### src/rtl/spi_cfg_pkg.sv
// Shared frame layout, FSM state encoding and helpers for the SPI configuration target.
package spi_cfg_pkg;

  localparam int FRAME_W     = 24;
  localparam int RW_BIT      = 23;
  localparam int ADDR_MSB    = 22;
  localparam int ADDR_LSB    = 8;
  localparam int DATA_W      = 8;
  localparam int HDR_W       = FRAME_W - DATA_W;
  localparam int FRM_ADDR_W  = ADDR_MSB - ADDR_LSB + 1;
  localparam int CNT_W       = 5;

  typedef enum logic [2:0] {
    IDLE,
    ADDR,
    DATA,
    FULL,
    OVER,
    COMMIT
  } state_t;

  // True when a 15-bit frame address falls inside a 2**aw entry register file.
  function automatic logic addr_ok(input logic [FRM_ADDR_W-1:0] addr, input int aw);
    return (addr >> aw) == '0;
  endfunction

endpackage

### src/rtl/spi_sync_edge.sv
// Two-flop synchroniser for an asynchronous pin with single-cycle rise/fall pulses.
module spi_sync_edge (
  input  logic clk,
  input  logic rst,
  input  logic din,
  output logic rise,
  output logic fall
);

  logic meta, sync, prev;

  // Resetting to 0 means a pin held low through reset never produces a fall pulse.
  always_ff @(posedge clk or posedge rst) begin
    if (rst) begin
      meta <= 1'b0;
      sync <= 1'b0;
      prev <= 1'b0;
    end else begin
      meta <= din;
      sync <= meta;
      prev <= sync;
    end
  end

  assign rise = sync & ~prev;
  assign fall = ~sync & prev;

endmodule

### src/rtl/spi_cfg_target.sv
// SPI mode-0 target for 24-bit {R/nW, ADDR[14:0], DATA[7:0]} configuration frames.
// Define SPI_CFG_RDBACK_EN to shift register contents out on miso for read frames.
module spi_cfg_target
  import spi_cfg_pkg::*;
#(
  parameter int         ADDR_W  = 4,
  parameter logic [7:0] RST_VAL = 8'h00
) (
  input  logic              clk,
  input  logic              rst,
  input  logic              sck,
  input  logic              cs,
  input  logic              mosi,
  output logic              miso,
  output logic              miso_oe,
  output logic              wr_stb,
  output logic [ADDR_W-1:0] wr_addr,
  output logic [7:0]        wr_data,
  output logic              frame_err,
  input  logic [ADDR_W-1:0] rd_addr,
  output logic [7:0]        rd_data
);

  localparam int DEPTH = 2**ADDR_W;

  logic               sck_rise, sck_fall, cs_rise, cs_fall;
  logic               mosi_meta, mosi_s;
  state_t             state;
  logic [CNT_W-1:0]   count;
  logic [FRAME_W-1:0] shreg, shreg_nxt;
  logic [DATA_W-1:0]  regs [DEPTH];
  logic               frame_ok, frame_wr;

  spi_sync_edge u_sck (.clk(clk), .rst(rst), .din(sck), .rise(sck_rise), .fall(sck_fall));
  spi_sync_edge u_cs  (.clk(clk), .rst(rst), .din(cs),  .rise(cs_rise),  .fall(cs_fall));

  // mosi shares the sck synchroniser depth so both arrive aligned.
  always_ff @(posedge clk or posedge rst) begin
    if (rst) begin
      mosi_meta <= 1'b0;
      mosi_s    <= 1'b0;
    end else begin
      mosi_meta <= mosi;
      mosi_s    <= mosi_meta;
    end
  end

  assign shreg_nxt = {shreg[FRAME_W-2:0], mosi_s};
  assign frame_ok  = (count == CNT_W'(FRAME_W));
  assign frame_wr  = frame_ok && !shreg[RW_BIT] && addr_ok(shreg[ADDR_MSB:ADDR_LSB], ADDR_W);

  always_ff @(posedge clk or posedge rst) begin
    if (rst) begin
      state     <= IDLE;
      count     <= '0;
      shreg     <= '0;
      wr_stb    <= 1'b0;
      wr_addr   <= '0;
      wr_data   <= '0;
      frame_err <= 1'b0;
    end else begin
      wr_stb    <= 1'b0;
      frame_err <= 1'b0;
      if (cs_rise && state != IDLE && state != COMMIT) begin
        state <= COMMIT;
        if (frame_wr) begin
          wr_stb  <= 1'b1;
          wr_addr <= shreg[ADDR_LSB +: ADDR_W];
          wr_data <= shreg[DATA_W-1:0];
        end else if (!frame_ok) begin
          frame_err <= 1'b1;
        end
      end else begin
        case (state)
          IDLE, COMMIT: begin
            if (cs_fall) begin
              state <= ADDR;
              count <= '0;
            end else begin
              state <= IDLE;
            end
          end
          ADDR: if (sck_rise) begin
            shreg <= shreg_nxt;
            count <= count + 1'b1;
            if (count == CNT_W'(HDR_W - 1)) state <= DATA;
          end
          DATA: if (sck_rise) begin
            shreg <= shreg_nxt;
            count <= count + 1'b1;
            if (count == CNT_W'(FRAME_W - 1)) state <= FULL;
          end
          FULL: if (sck_rise) begin
            count <= count + 1'b1;
            state <= OVER;
          end
          default: ;
        endcase
      end
    end
  end

  // The array is written in the COMMIT cycle, one clock after the strobe is raised.
  always_ff @(posedge clk or posedge rst) begin
    if (rst) begin
      for (int i = 0; i < DEPTH; i++) regs[i] <= RST_VAL;
    end else if (state == COMMIT && wr_stb) begin
      regs[wr_addr] <= wr_data;
    end
  end

  assign rd_data = regs[rd_addr];

`ifdef SPI_CFG_RDBACK_EN
  logic [DATA_W-1:0] shreg_out, rb_lookup;
  logic              rd_act;

  assign rb_lookup = addr_ok(shreg_nxt[FRM_ADDR_W-1:0], ADDR_W) ?
                     regs[shreg_nxt[ADDR_W-1:0]] : '0;

  // The first sck fall of the data phase only enables the driver; later falls shift.
  always_ff @(posedge clk or posedge rst) begin
    if (rst) begin
      shreg_out <= '0;
      rd_act    <= 1'b0;
      miso_oe   <= 1'b0;
    end else if (cs_rise || state == IDLE || state == COMMIT) begin
      shreg_out <= '0;
      rd_act    <= 1'b0;
      miso_oe   <= 1'b0;
    end else if (state == ADDR && sck_rise && count == CNT_W'(HDR_W - 1)) begin
      if (shreg_nxt[HDR_W-1]) begin
        rd_act    <= 1'b1;
        shreg_out <= rb_lookup;
      end
    end else if (rd_act && sck_fall) begin
      if (count == CNT_W'(HDR_W)) miso_oe <= 1'b1;
      else shreg_out <= {shreg_out[DATA_W-2:0], 1'b0};
    end
  end

  assign miso = shreg_out[DATA_W-1];
`else
  logic unused_sck_fall;
  assign unused_sck_fall = sck_fall;
  assign miso    = 1'b0;
  assign miso_oe = 1'b0;
`endif

endmodule
### config.mk
export PLATFORM = ihp-sg13g2
export DESIGN_NAME = spi_cfg_target
export DESIGN_NICKNAME = d
export VERILOG_FILES = /design/src/rtl/spi_cfg_pkg.sv /design/src/rtl/spi_sync_edge.sv /design/src/rtl/spi_cfg_target.sv
export SDC_FILE = /design/constraint.sdc
export NUM_CORES = 1
export LEC_CHECK = 0
export BUFFER_PORTS_ARGS = -buffer_cell sg13g2_buf_4
export CORE_MARGIN = 20
export CORE_UTILIZATION = 54
export CTS_CLUSTER_SIZE = 6
export DETAILED_ROUTE_END_ITERATION = 12
export GPL_TIMING_DRIVEN = 0
export PLACE_DENSITY = 0.87
export SLEW_MARGIN = 20
export SYNTH_ARGS = -nofsm -noshare
export SYNTH_HDL_FRONTEND = slang
export SYNTH_SLANG_ARGS = --single-unit
### constraint.sdc
create_clock -name clk -period 4.3 [get_ports clk]
set_input_delay 1.075 -clock clk [delete_from_list [all_inputs] [get_ports clk]]
set_output_delay 1.075 -clock clk [all_outputs]
set_load 0.005 [all_outputs]
# Word level (Yosys, flattened, before mapping)
# Cells that the tools add are included.
[totals]
input_bits = 9
output_inout_bits = 24
word_cells = 100
regBits = 182
[op_classes]
n_eq_ne = 15
bitwise = 9
n_reduce_logical = 19
n_mux = 22
order_cmp = 3
add_sub_neg = 1
[op_table]
columns = ["cell", "count"]
rows = [
  ["128-bit bitwise mux", 1],
  ["8-bit binary-select mux with 4-bit select", 1],
  ["8-bit demux with 4-bit select", 1],
  ["8-bit 2-to-1 mux", 3],
  ["3-bit 2-to-1 mux", 6],
  ["3-bit inequality test (second input constant)", 6],
  ["15-bit zero test", 1],
  ["3-bit one-hot mux with 4 select lines", 1],
  ["5-bit equality test (second input constant)", 2],
  ["5-bit greater-or-equal comparator (second input constant)", 2],
  ["5-bit 2-to-1 mux", 2],
  ["4-bit inverter with 5-bit output", 2],
  ["5-bit one-hot mux with 2 select lines", 1],
  ["3-bit by 2-bit equality test with 1-bit output (second input constant)", 2],
  ["1-bit logical AND", 6],
  ["1-bit 2-to-1 mux", 6],
  ["6-bit AND reduction", 1],
  ["5-bit by 1-bit adder with 5-bit output (second input constant)", 1],
  ["5-bit by 4-bit equality test with 1-bit output (second input constant)", 1],
  ["5-bit by 1-bit < comparator with 1-bit output (second input constant)", 1],
  ["5-bit nonzero test", 1],
  ["1-bit inverter", 4],
  ["4-bit AND reduction", 1],
  ["2-bit OR reduction", 2],
  ["other kinds (12)", 14],
]

# Longest topological paths before layout
# Gate-level depths: netlist (run 1).
[logic_depth]
ltp_word = 6
ltp_mapped = 7
depth_no_buf = 5

# By module
# Synthesis (run 1) repeated with hierarchy kept, for this count alone.
[unflattened]
hier_cells = 566
area_unflattened_um2 = 14951.6
[modules_own_cells]
columns = ["mod", "area_each_um2", "seq_area_each_um2", "cells_each", "instances"]
rows = [
  ["spi_cfg_target", 14610.5, 8622.0, 554, 1],
  ["spi_sync_edge", 170.6, 147.0, 6, 2],
]

# Worst setup path after synthesis (run 1)
# OpenSTA, ideal clock, no wires.
[synth_timing]
path_type = "input to output"
from = "in rd_addr[2]"
to = "out rd_data[7]"
path_slack_ns = 1.343
path_stages = 5
required_ns = 3.225
path_buffers = 2
arrival_ns = 1.882
cell_sequence = "buf_1 -> buf_1 -> mux4_1 -> a22oi_1 -> nand2_1"
[synth_via]
elab_chain_len = 4
[synth_rtl]
columns = ["element", "line", "text"]
rows = [
  ["start, declared", "spi_cfg_target.sv:20", "input logic [ADDR_W-1:0] rd_addr,"],
  ["4-bit inverter with 5-bit output (not written as such)", "spi_cfg_target.sv:112", "assign rd_data = regs[rd_addr];"],
  ["8-bit binary-select mux with 4-bit select", "spi_cfg_target.sv:112", ""],
  ["8-bit 2-to-1 mux (not written as such) (2 in a row)", "spi_cfg_target.sv:112", ""],
  ["end, declared", "spi_cfg_target.sv:21", "output logic [7:0] rd_data"],
]
# No other way between the ends. The select of a mux whose other input is x is not followed.

# Worst setup path in the final report (run 1)
[layout_timing]
from = "in rd_addr[0]"
to = "out rd_data[6]"
# The elaborated chain is that of the path after synthesis.

==> results.py, run 1 <==
metrics = {
    "global_routing": {
        "grt_max_degree": 17,
        "antenna_found_initial": 0,
        "grt_first_pass_wirelength_mm": 40.6,
        "grt_pass1_vias": 5458,
        "gr-total-overflow": 0,
        "grt_usage": 0.0848,
    },
    "synth": {
        "synth-simple-area-share": 0.0531,
        "yosysWarningCount": 1,
        "avgSynthCellArea_um2": 26.6,
        "synth-main-ff-cell": "dfrbpq_1",
        "syn_inst": 565,
        "syn_area_mm2": 0.0150,
        "yosys.area_share.xor_xnor": 0.00193,
        "yosysMostFrequentCell": "dfrbpq_1",
        "synth_compound_area_frac": 0.0266,
        "yosysUniqueCellTypes": 36,
        "yosysTopAreaCell": "dfrbpq_1",
        "synth_area_leaders": "dfrbpq_1 59%, mux2_1 19%, mux4_1 8.1%",
        "synth-seq-cells": 182,
        "yosysTopAreaCellShare": 0.593,
        "synth_mux_area_frac": 0.279,
        "synth_common_cells": "182 x dfrbpq_1, 159 x mux2_1, 32 x mux4_1, 29 x buf_1, 24 x nand2_1",
        "ys_seq_area_frac": 0.593,
        "synth_comb_area_leader": "multiplexers",
    },
    "drt": {
        "dr.pass1.iters": 4,
        "wl_metal2_mm": 14.6,
        "vias": 5083,
        "wl_metal3_mm": 10.9,
        "vias_per_cell": 7.20,
        "wl_per_cell_um": 37.5,
        "drt_iter0_drc": 273,
        "routed_wl_mm": 26.5,
        "wl_metal4_mm": 1.05,
        "drc": 0,
        "postRouteAntennaNets": 0,
    },
    "sta": {
        "finalCriticalPeriod_ns": 3.57,
        "whs_ns": 0.191,
        "worst_pin_slew_ns": 0.516,
        "hold_violations": 0,
        "fin_worst_skew_ns": 0.00687,
        "fmaxAchievable_mhz": 280,
        "setup_tns_ns": 0,
        "slew_viol_final": 0,
        "slew_headroom": 0.794,
        "finalWorstSetupSlack_ns": 0.734,
        "setup_violations": 0,
        "rsz0062_at_grt": "no",
        "fin_crit_sh": 0.829,
        "drv_fanout": 1,
    },
    "clock_tree": {
        "clockBufferDepth": 3,
        "cts_tree": "built",
        "clk_pin_slew_ns": 0.03,
        "hold_buffers": 0,
        "clock_latency_ns": 0.37,
        "clkSinkCount": 182,
        "clk_root_buffer_cell": "buf_8",
        "cts_setup_buffers": 0,
        "htree_num_levels": 5,
        "postCtsResizedCells": 0,
        "numCtsBuffers": 49,
    },
    "placed_design": {
        "gp_congestion": 0.480,
        "placed_area_mm2": 0.0158,
        "dp.cells": 647,
        "place_ws_ns": 0.715,
        "hpwl_mm": 18.8,
        "port_buffers": 28,
    },
    "final_layout": {
        "multi_input_area_mm2": 0.00543,
        "fin_nets": 707,
        "area_growth_pct": 15.7,
        "antennaDiodeCount": 0,
        "drive_gt1_frac": 0.170,
        "final_cells": 706,
        "postLayoutCellArea_mm2": 0.0174,
        "seqCellArea_mm2": 0.00892,
        "final_core_util": 0.643,
        "fill_cells": 1130,
    },
    "setup_path": {
        "cpMostUsedCell": "buf_1",
        "cp.arrival_ns": 2.49,
        "cp.required_ns": 3.22,
        "path_class": "in2out",
        "end_kind": "primary output",
        "crit_path_max_fanout": 8,
        "start_kind": "primary input",
        "crit_buf_inv": 4,
        "cp_slowest_stage_delay_ns": 0.40,
        "cp_slowest_cell": "buf_1",
        "path_cells": "buf_1 -> buf_2 -> buf_1 -> mux4_1 -> a22oi_1 -> nand2_1 -> buf_4",
        "critPathTopFamily": "buffers and inverters",
    },
    "pwr": {
        "ir_drop_v": 0.00288,
        "leakage_nw": 759,
        "p_per_area_mw_per_mm2": 247,
        "total_power_mw": 4.30,
    },
    "die": {
        "row_count": 43,
        "die_y_um": 207,
        "tap_cells": 0,
        "start_util": 0.556,
        "die_x_um": 207,
        "fp.dieArea_mm2": 0.0428,
        "design.core.area_mm2": 0.0271,
        "io_pins": 33,
    },
    "run": {
        "drv_cap": 0,
    },
    "run_status": {
        "violations": "max-fanout violations",
        "outcome": "complete, but fails checks",
    },
    "min_path": {
        "min_path_type": "reg2reg",
    },
}
power by group:
part	internal [mW]	switching [mW]
Combinational	0.142	0.127
Sequential	2.36	0.0267
Clock	1.11	0.534
Total	3.61	0.687
registers in the layout (all words and copies together), names as in the netlist:
register,flops
u_sck.sync,1
wr_stb,1
u_cs.prev,1
count,5
u_sck.meta,1
u_sck.prev,1
mosi_s,1
wr_addr,4
u_cs.sync,1
wr_data,8
shreg,24
state,3
regs,128
mosi_meta,1
u_cs.meta,1
frame_err,1
routing by layer:
| metal | GRT usage | up-vias | share of wire |
|---|---|---|---|
| Metal5 | 0 | - | 0 |
| Metal3 | 0.127 | 145 | 0.41 |
| Metal1 | - | 2509 | - |
| Metal2 | 0.220 | 2429 | 0.55 |
| Metal4 | 0.00336 | 0 | 0.040 |
logic make-up (layout without fill, tap and decap cells):
family,after synthesis,after routing
other cells,1,2
compound gates,40,40
mux,196,196
flops,182,182
xor+xnor,2,2
simple gates,85,85
buf+inv,59,199
layout make-up:
| type | count | area share |
|---|---|---|
| inverters | 4 | 0.00167 |
| flip-flops and latches | 182 | 0.512 |
| clock inverters | 10 | 0.00313 |
| plain buffers | 55 | 0.0382 |
| repair buffers | 81 | 0.0454 |
| multi-input cells | 323 | 0.312 |
| clock buffers | 49 | 0.0864 |
| tie cells | 2 | 0.000834 |
final timing paths:
path | from | end | slack (ns) | depth (start not counted)
setup / recovery | rd_addr[0] | rd_data[6] | 0.73 | 7
hold / removal | u_cs.meta$_DFF_PP0_ | u_cs.sync$_DFF_PP0_ | 0.19 | 0
setup reg to reg | state[1]$_DFFE_PP0P_ | wr_data[2]$_DFFE_PP0P_ | 2.59 | 7
hold reg to reg | u_cs.meta$_DFF_PP0_ | u_cs.sync$_DFF_PP0_ | 0.19 | 0
max in group asynchronous | rst | regs[55]$_DFFE_PP0P_ | 2.44 | 6
min in group asynchronous | rst | wr_stb$_DFF_PP0_ | 1.27 | 4
layout by cell type, fill, tap and decap left out, types with 3 or more instances in the layout:
cell      instances
buf_8            41
nor2b_2           3
nand2_1          24
dfrbpq_1        182
nor4_1            7
nand2b_1          7
buf_16           17
buf_1            82
buf_2             5
o21ai_1          12
nor2_1           12
mux2_2            5
and2_1            3
mux2_1          159
mux4_1           32
a21oi_1           9
nor3_2            4
nor2b_1           8
nand3_1           4
inv_1            12
a22oi_1          18
buf_4            40
Power figures use the tool's default switching activity.
==> run 2, diff against run 1 <==
Settings changed: CORE_UTILIZATION 54 to 60, PLACE_DENSITY 0.87 to 0.91.
Clock period 4.3 ns to 3.4 ns, I/O delays scaled along.
==> run 2 against run 1 <==
  * The flow still finishes with violations (max-fanout violations)
  * Global-route usage increased by 0.97 points
  * Cell count unchanged
  * First-iteration DRC count decreased by 2.6%
  * Combinational power increased by 26%
  * Register-to-register slack got worse by 0.94 ns
  * Sequential share of layout area unchanged
  * Sequential power increased by 26%
  * Flip-flop and latch count unchanged
  * Critical path type unchanged
  * Critical endpoint is now rd_data[5]
==> results.py, run 2 (same netlist as run 1, synthesis figures left out) <==
metrics = {
    "run": {
        "drv_cap": 0,
    },
    "final_layout": {
        "top_regs": "regs x128, shreg x24, wr_data x8",
        "final_common_cell": "dfrbpq_1",
        "seqCellArea_mm2": 0.00892,
        "final_cell_mix": "182 x dfrbpq_1, 159 x mux2_1, 82 x buf_1",
        "largest_register": "regs",
        "antennaDiodeCount": 0,
        "drive_gt1_frac": 0.170,
        "fill_cells": 897,
        "largest_reg_flops": 128,
        "fin_nets": 707,
        "multi_input_area_mm2": 0.00543,
        "area_growth_pct": 15.7,
    },
    "setup_path": {
        "cp.arrival_ns": 2.37,
        "crit_path_max_fanout": 8,
        "critPathTopFamily": "buffers and inverters",
        "cp_slowest_cell": "buf_1",
        "cp_slowest_stage_delay_ns": 0.41,
        "end_kind": "primary output",
        "crit_buf_inv": 4,
        "cp.required_ns": 2.55,
        "path_cells": "buf_1 -> buf_2 -> buf_1 -> mux4_1 -> a22oi_1 -> nand2_1 -> buf_4",
        "rrSetupSlack_ns": 1.65,
        "path_class": "in2out",
        "start_kind": "primary input",
        "cpMostUsedCell": "buf_1",
    },
    "die": {
        "fp.dieArea_mm2": 0.0393,
        "start_util": 0.615,
        "io_pins": 33,
        "die_x_um": 198,
        "row_count": 41,
        "die_y_um": 198,
        "tap_cells": 0,
        "design.core.area_mm2": 0.0245,
    },
    "global_routing": {
        "antenna_found_initial": 0,
        "gr-total-overflow": 0,
        "grt_pass1_vias": 5699,
        "grt_usage": 0.0945,
        "grt_first_pass_wirelength_mm": 42.4,
        "grt_max_degree": 17,
    },
    "clock_tree": {
        "cts_tree": "built",
        "clkSinkCount": 182,
        "clockBufferDepth": 3,
        "postCtsResizedCells": 0,
        "numCtsBuffers": 49,
        "clk_pin_slew_ns": 0.02,
        "cts_setup_buffers": 0,
        "htree_num_levels": 5,
        "clock_latency_ns": 0.38,
        "clk_root_buffer_cell": "buf_8",
        "hold_buffers": 0,
    },
    "drt": {
        "vias_per_cell": 7.50,
        "routed_wl_mm": 27.2,
        "wl_per_cell_um": 38.6,
        "vias": 5296,
        "dr.pass1.iters": 4,
        "drt_iter0_drc": 266,
        "postRouteAntennaNets": 0,
        "drc": 0,
    },
    "placed_design": {
        "hpwl_mm": 19.1,
        "gp_congestion": 0.487,
        "port_buffers": 28,
        "place_ws_ns": 0.276,
    },
    "sta": {
        "fin_worst_skew_ns": 0.00756,
        "slew_headroom": 0.802,
        "setup_tns_ns": 0,
        "fmaxAchievable_mhz": 311,
        "hold_violations": 0,
        "finalWorstSetupSlack_ns": 0.183,
        "drv_fanout": 1,
        "whs_ns": 0.192,
        "slew_viol_final": 0,
        "worst_pin_slew_ns": 0.496,
        "setup_violations": 0,
        "rsz0062_at_grt": "no",
        "fin_crit_sh": 0.946,
        "finalCriticalPeriod_ns": 3.22,
    },
    "run_status": {
        "violations": "max-fanout violations",
        "outcome": "complete, but fails checks",
    },
    "min_path": {
        "min_path_type": "reg2reg",
    },
    "pwr": {
        "leakage_nw": 603,
        "ir_drop_v": 0.00305,
        "p_per_area_mw_per_mm2": 314,
    },
}
[run 2: cell counts in the layout (fill, tap and decap cells not counted)]
Identical to the previous run, type by type.
[run 2: area by class of cell]
class,count,area share
buffer,55,0.0382
clock buffer,49,0.0864
clock inverter,10,0.00313
inverter,4,0.00167
multi-input combinational,323,0.312
sequential,182,0.512
tie,2,0.000834
timing repair buffer,81,0.0454
[run 2: per-stage QoR]
| stage | cells | cell area [um^2] | total power [mW] | util |
|---|---|---|---|---|
| after detailed placement | 647 | 15800 | 3.38 | 0.647 |
| final | 706 | 17400 | 5.46 | 0.711 |
| after global routing | 706 | 17400 | 5.59 | 0.711 |
| after global placement | 594 | 15500 | 3.35 | 0.632 |
| after CTS | 706 | 17400 | 5.46 | 0.711 |
| after floorplan | 566 | 15100 | 3.30 | - |
[run 2: layer usage]
metal	wire [um]	global-route usage	vias up
Metal5	114	0.000889	-
Metal4	1140	0.00216	7
Metal3	11400	0.139	206
Metal2	14600	0.249	2579
Metal1	-	-	2504
[run 2: path summary, 6_finish.rpt]
check | depth (start not counted) | endpoint | startpoint
hold reg to reg | 0 | u_cs.sync$_DFF_PP0_ | u_cs.meta$_DFF_PP0_
hold / removal | 0 | u_cs.sync$_DFF_PP0_ | u_cs.meta$_DFF_PP0_
setup / recovery | 7 | rd_data[5] | rd_addr[0]
setup reg to reg | 7 | wr_data[2]$_DFFE_PP0P_ | state[1]$_DFFE_PP0P_
max in group asynchronous | 6 | regs[83]$_DFFE_PP0P_ | rst
min in group asynchronous | 4 | regs[88]$_DFFE_PP0P_ | rst
[run 2: worst register-to-register path, delay by kind of cell (launching register included)]
kind,cells,stage delay (ns)
buf+inv,4,0.68
simple gates,2,0.53
mux,1,0.22
flops,1,0.19
[run 2: report_power, final]
group	internal, mW	switching, mW
clock network	1.40	0.695
logic	0.180	0.160
registers	2.99	0.0353
==> run 3, diff against run 2 <==
Settings changed: CORE_UTILIZATION 60 to 65, PLACE_DENSITY 0.91 to 0.95.
Clock period 3.4 ns to 4.08 ns, I/O delays scaled along.
==> run 3 against run 2 <==
  * The flow still finishes with violations (max-fanout violations)
  * Critical path depth unchanged
  * Sequential power shrank 17%
  * Critical endpoint is now rd_data[6]
  * Flip-flop and latch count unchanged
  * First-iteration DRC count up 40%
  * Combinational power down 15%
==> results.py, run 3 (same netlist as run 1, synthesis figures left out) <==
metrics = {
    "placed_design": {
        "port_buffers": 28,
        "hpwl_mm": 19.4,
        "gp_congestion": 0.479,
        "placed_area_mm2": 0.0158,
        "dp.cells": 647,
    },
    "die": {
        "die_x_um": 192,
        "start_util": 0.673,
        "row_count": 39,
        "fp.dieArea_mm2": 0.0369,
        "tap_cells": 0,
        "io_pins": 33,
        "design.core.area_mm2": 0.0224,
        "die_y_um": 192,
    },
    "drt": {
        "routed_wl_mm": 29.0,
        "postRouteAntennaNets": 0,
        "highest_layer": "Metal4",
        "dr.pass1.iters": 4,
        "vias_per_cell": 7.60,
        "drc": 0,
        "wl_metal3_mm": 11.1,
        "vias": 5369,
        "wl_metal2_mm": 16.2,
        "drt_iter0_drc": 372,
        "wl_metal4_mm": 1.65,
        "wl_per_cell_um": 41.1,
    },
    "global_routing": {
        "gr-total-overflow": 0,
        "grt_pass1_vias": 5592,
        "grt_max_degree": 17,
        "antenna_found_initial": 0,
        "grt_first_pass_wirelength_mm": 43.7,
        "grt_usage": 0.107,
    },
    "setup_path": {
        "start_kind": "primary input",
        "cp.arrival_ns": 2.55,
        "crit_buf_inv": 4,
        "critPathTopFamily": "buffers and inverters",
        "cpMostUsedCell": "buf_1",
        "rr_endpoint": "wr_data[2]$_DFFE_PP0P_",
        "crit_path_max_fanout": 8,
        "worstSetupEndpoint": "rd_data[6]",
        "r2r_start": "state[2]$_DFFE_PP0P_",
        "r2r_cells": 7,
        "cp.depth": 7,
        "cp.required_ns": 3.06,
        "cp_slowest_cell": "buf_1",
        "end_kind": "primary output",
        "critPathLaunch": "rd_addr[0]",
        "rrSetupSlack_ns": 2.35,
        "path_cells": "buf_1 -> buf_2 -> buf_1 -> mux4_1 -> a22oi_1 -> nand2_1 -> buf_4",
        "cp_slowest_stage_delay_ns": 0.42,
        "path_class": "in2out",
    },
    "clock_tree": {
        "numCtsBuffers": 49,
        "clk_pin_slew_ns": 0.03,
        "clock_latency_ns": 0.37,
        "clockBufferDepth": 3,
        "hold_buffers": 0,
        "cts_setup_buffers": 0,
        "postCtsResizedCells": 0,
        "cts_tree": "built",
        "htree_num_levels": 5,
        "clkSinkCount": 182,
        "clk_root_buffer_cell": "buf_8",
    },
    "final_layout": {
        "area_growth_pct": 15.7,
        "antennaDiodeCount": 0,
        "final_cell_mix": "182 x dfrbpq_1, 159 x mux2_1, 82 x buf_1",
        "largest_reg_flops": 128,
        "largest_register": "regs",
        "final_core_util": 0.778,
        "final_cells": 706,
        "fin_nets": 707,
        "fill_cells": 726,
        "top_regs": "regs x128, shreg x24, wr_data x8",
        "drive_gt1_frac": 0.170,
        "final_common_cell": "dfrbpq_1",
        "postLayoutCellArea_mm2": 0.0174,
    },
    "sta": {
        "worst_pin_slew_ns": 0.499,
        "drv_fanout": 1,
        "finalCriticalPeriod_ns": 3.57,
        "slew_headroom": 0.801,
        "slew_viol_final": 0,
        "fmaxAchievable_mhz": 280,
        "fin_worst_skew_ns": 0.00733,
        "setup_violations": 0,
        "hold_violations": 0,
        "fin_crit_sh": 0.875,
        "setup_tns_ns": 0,
        "rsz0062_at_grt": "no",
    },
    "run_status": {
        "outcome": "complete, but fails checks",
        "violations": "max-fanout violations",
    },
    "run": {
        "drv_cap": 0,
    },
    "pwr": {
        "p_per_area_mw_per_mm2": 262,
        "leakage_nw": 471,
        "ir_drop_v": 0.00248,
    },
    "min_path": {
        "min_path_type": "reg2reg",
    },
}
[run 3: cell counts in the layout (fill, tap and decap cells not counted)]
Identical to the previous run, type by type.
[run 3: how the worst min path moves through the flow]
stage	start	to	slack, ns	cells past startpoint
after floorplan	mosi_meta$_DFF_PP0_	mosi_s$_DFF_PP0_	0.18	0
after global placement	mosi_meta$_DFF_PP0_	mosi_s$_DFF_PP0_	0.18	0
after detailed placement	u_sck.meta$_DFF_PP0_	u_sck.sync$_DFF_PP0_	0.18	0
after CTS	u_sck.meta$_DFF_PP0_	u_sck.sync$_DFF_PP0_	0.19	0
after global routing	u_sck.meta$_DFF_PP0_	u_sck.sync$_DFF_PP0_	0.19	0
final	u_sck.meta$_DFF_PP0_	u_sck.sync$_DFF_PP0_	0.19	0
[run 3: per-layer routing]
metal,vias to the layer above,global-route usage
Metal4,0,0.00841
Metal1,2519,-
Metal5,-,0
Metal3,209,0.144
Metal2,2641,0.292
[run 3: final cells by class]
| class | count | area (um^2) | area share |
|---|---|---|---|
| tie cells | 2 | 14.5 | 0.000834 |
| clock inverters | 10 | 54.4 | 0.00313 |
| multi-input cells | 323 | 5430 | 0.312 |
| inverters | 4 | 29.0 | 0.00167 |
| plain buffers | 55 | 664 | 0.0382 |
| repair buffers | 81 | 791 | 0.0454 |
| flip-flops and latches | 182 | 8920 | 0.512 |
| clock buffers | 49 | 1500 | 0.0864 |
[run 3: metrics by stage]
step	hold slack (ns)	power (mW)	setup WS [ns]
after floorplan	0.184	2.75	1.23
after global placement	0.185	2.79	0.752
after detailed placement	0.184	2.82	0.595
after CTS	0.190	4.55	0.534
after global routing	0.190	4.65	0.432
final	0.189	4.56	0.511
[run 3: power breakdown]
part           switching, mW  internal [mW]
clock                  0.577           1.17
combinational          0.140          0.150
sequential            0.0311           2.49
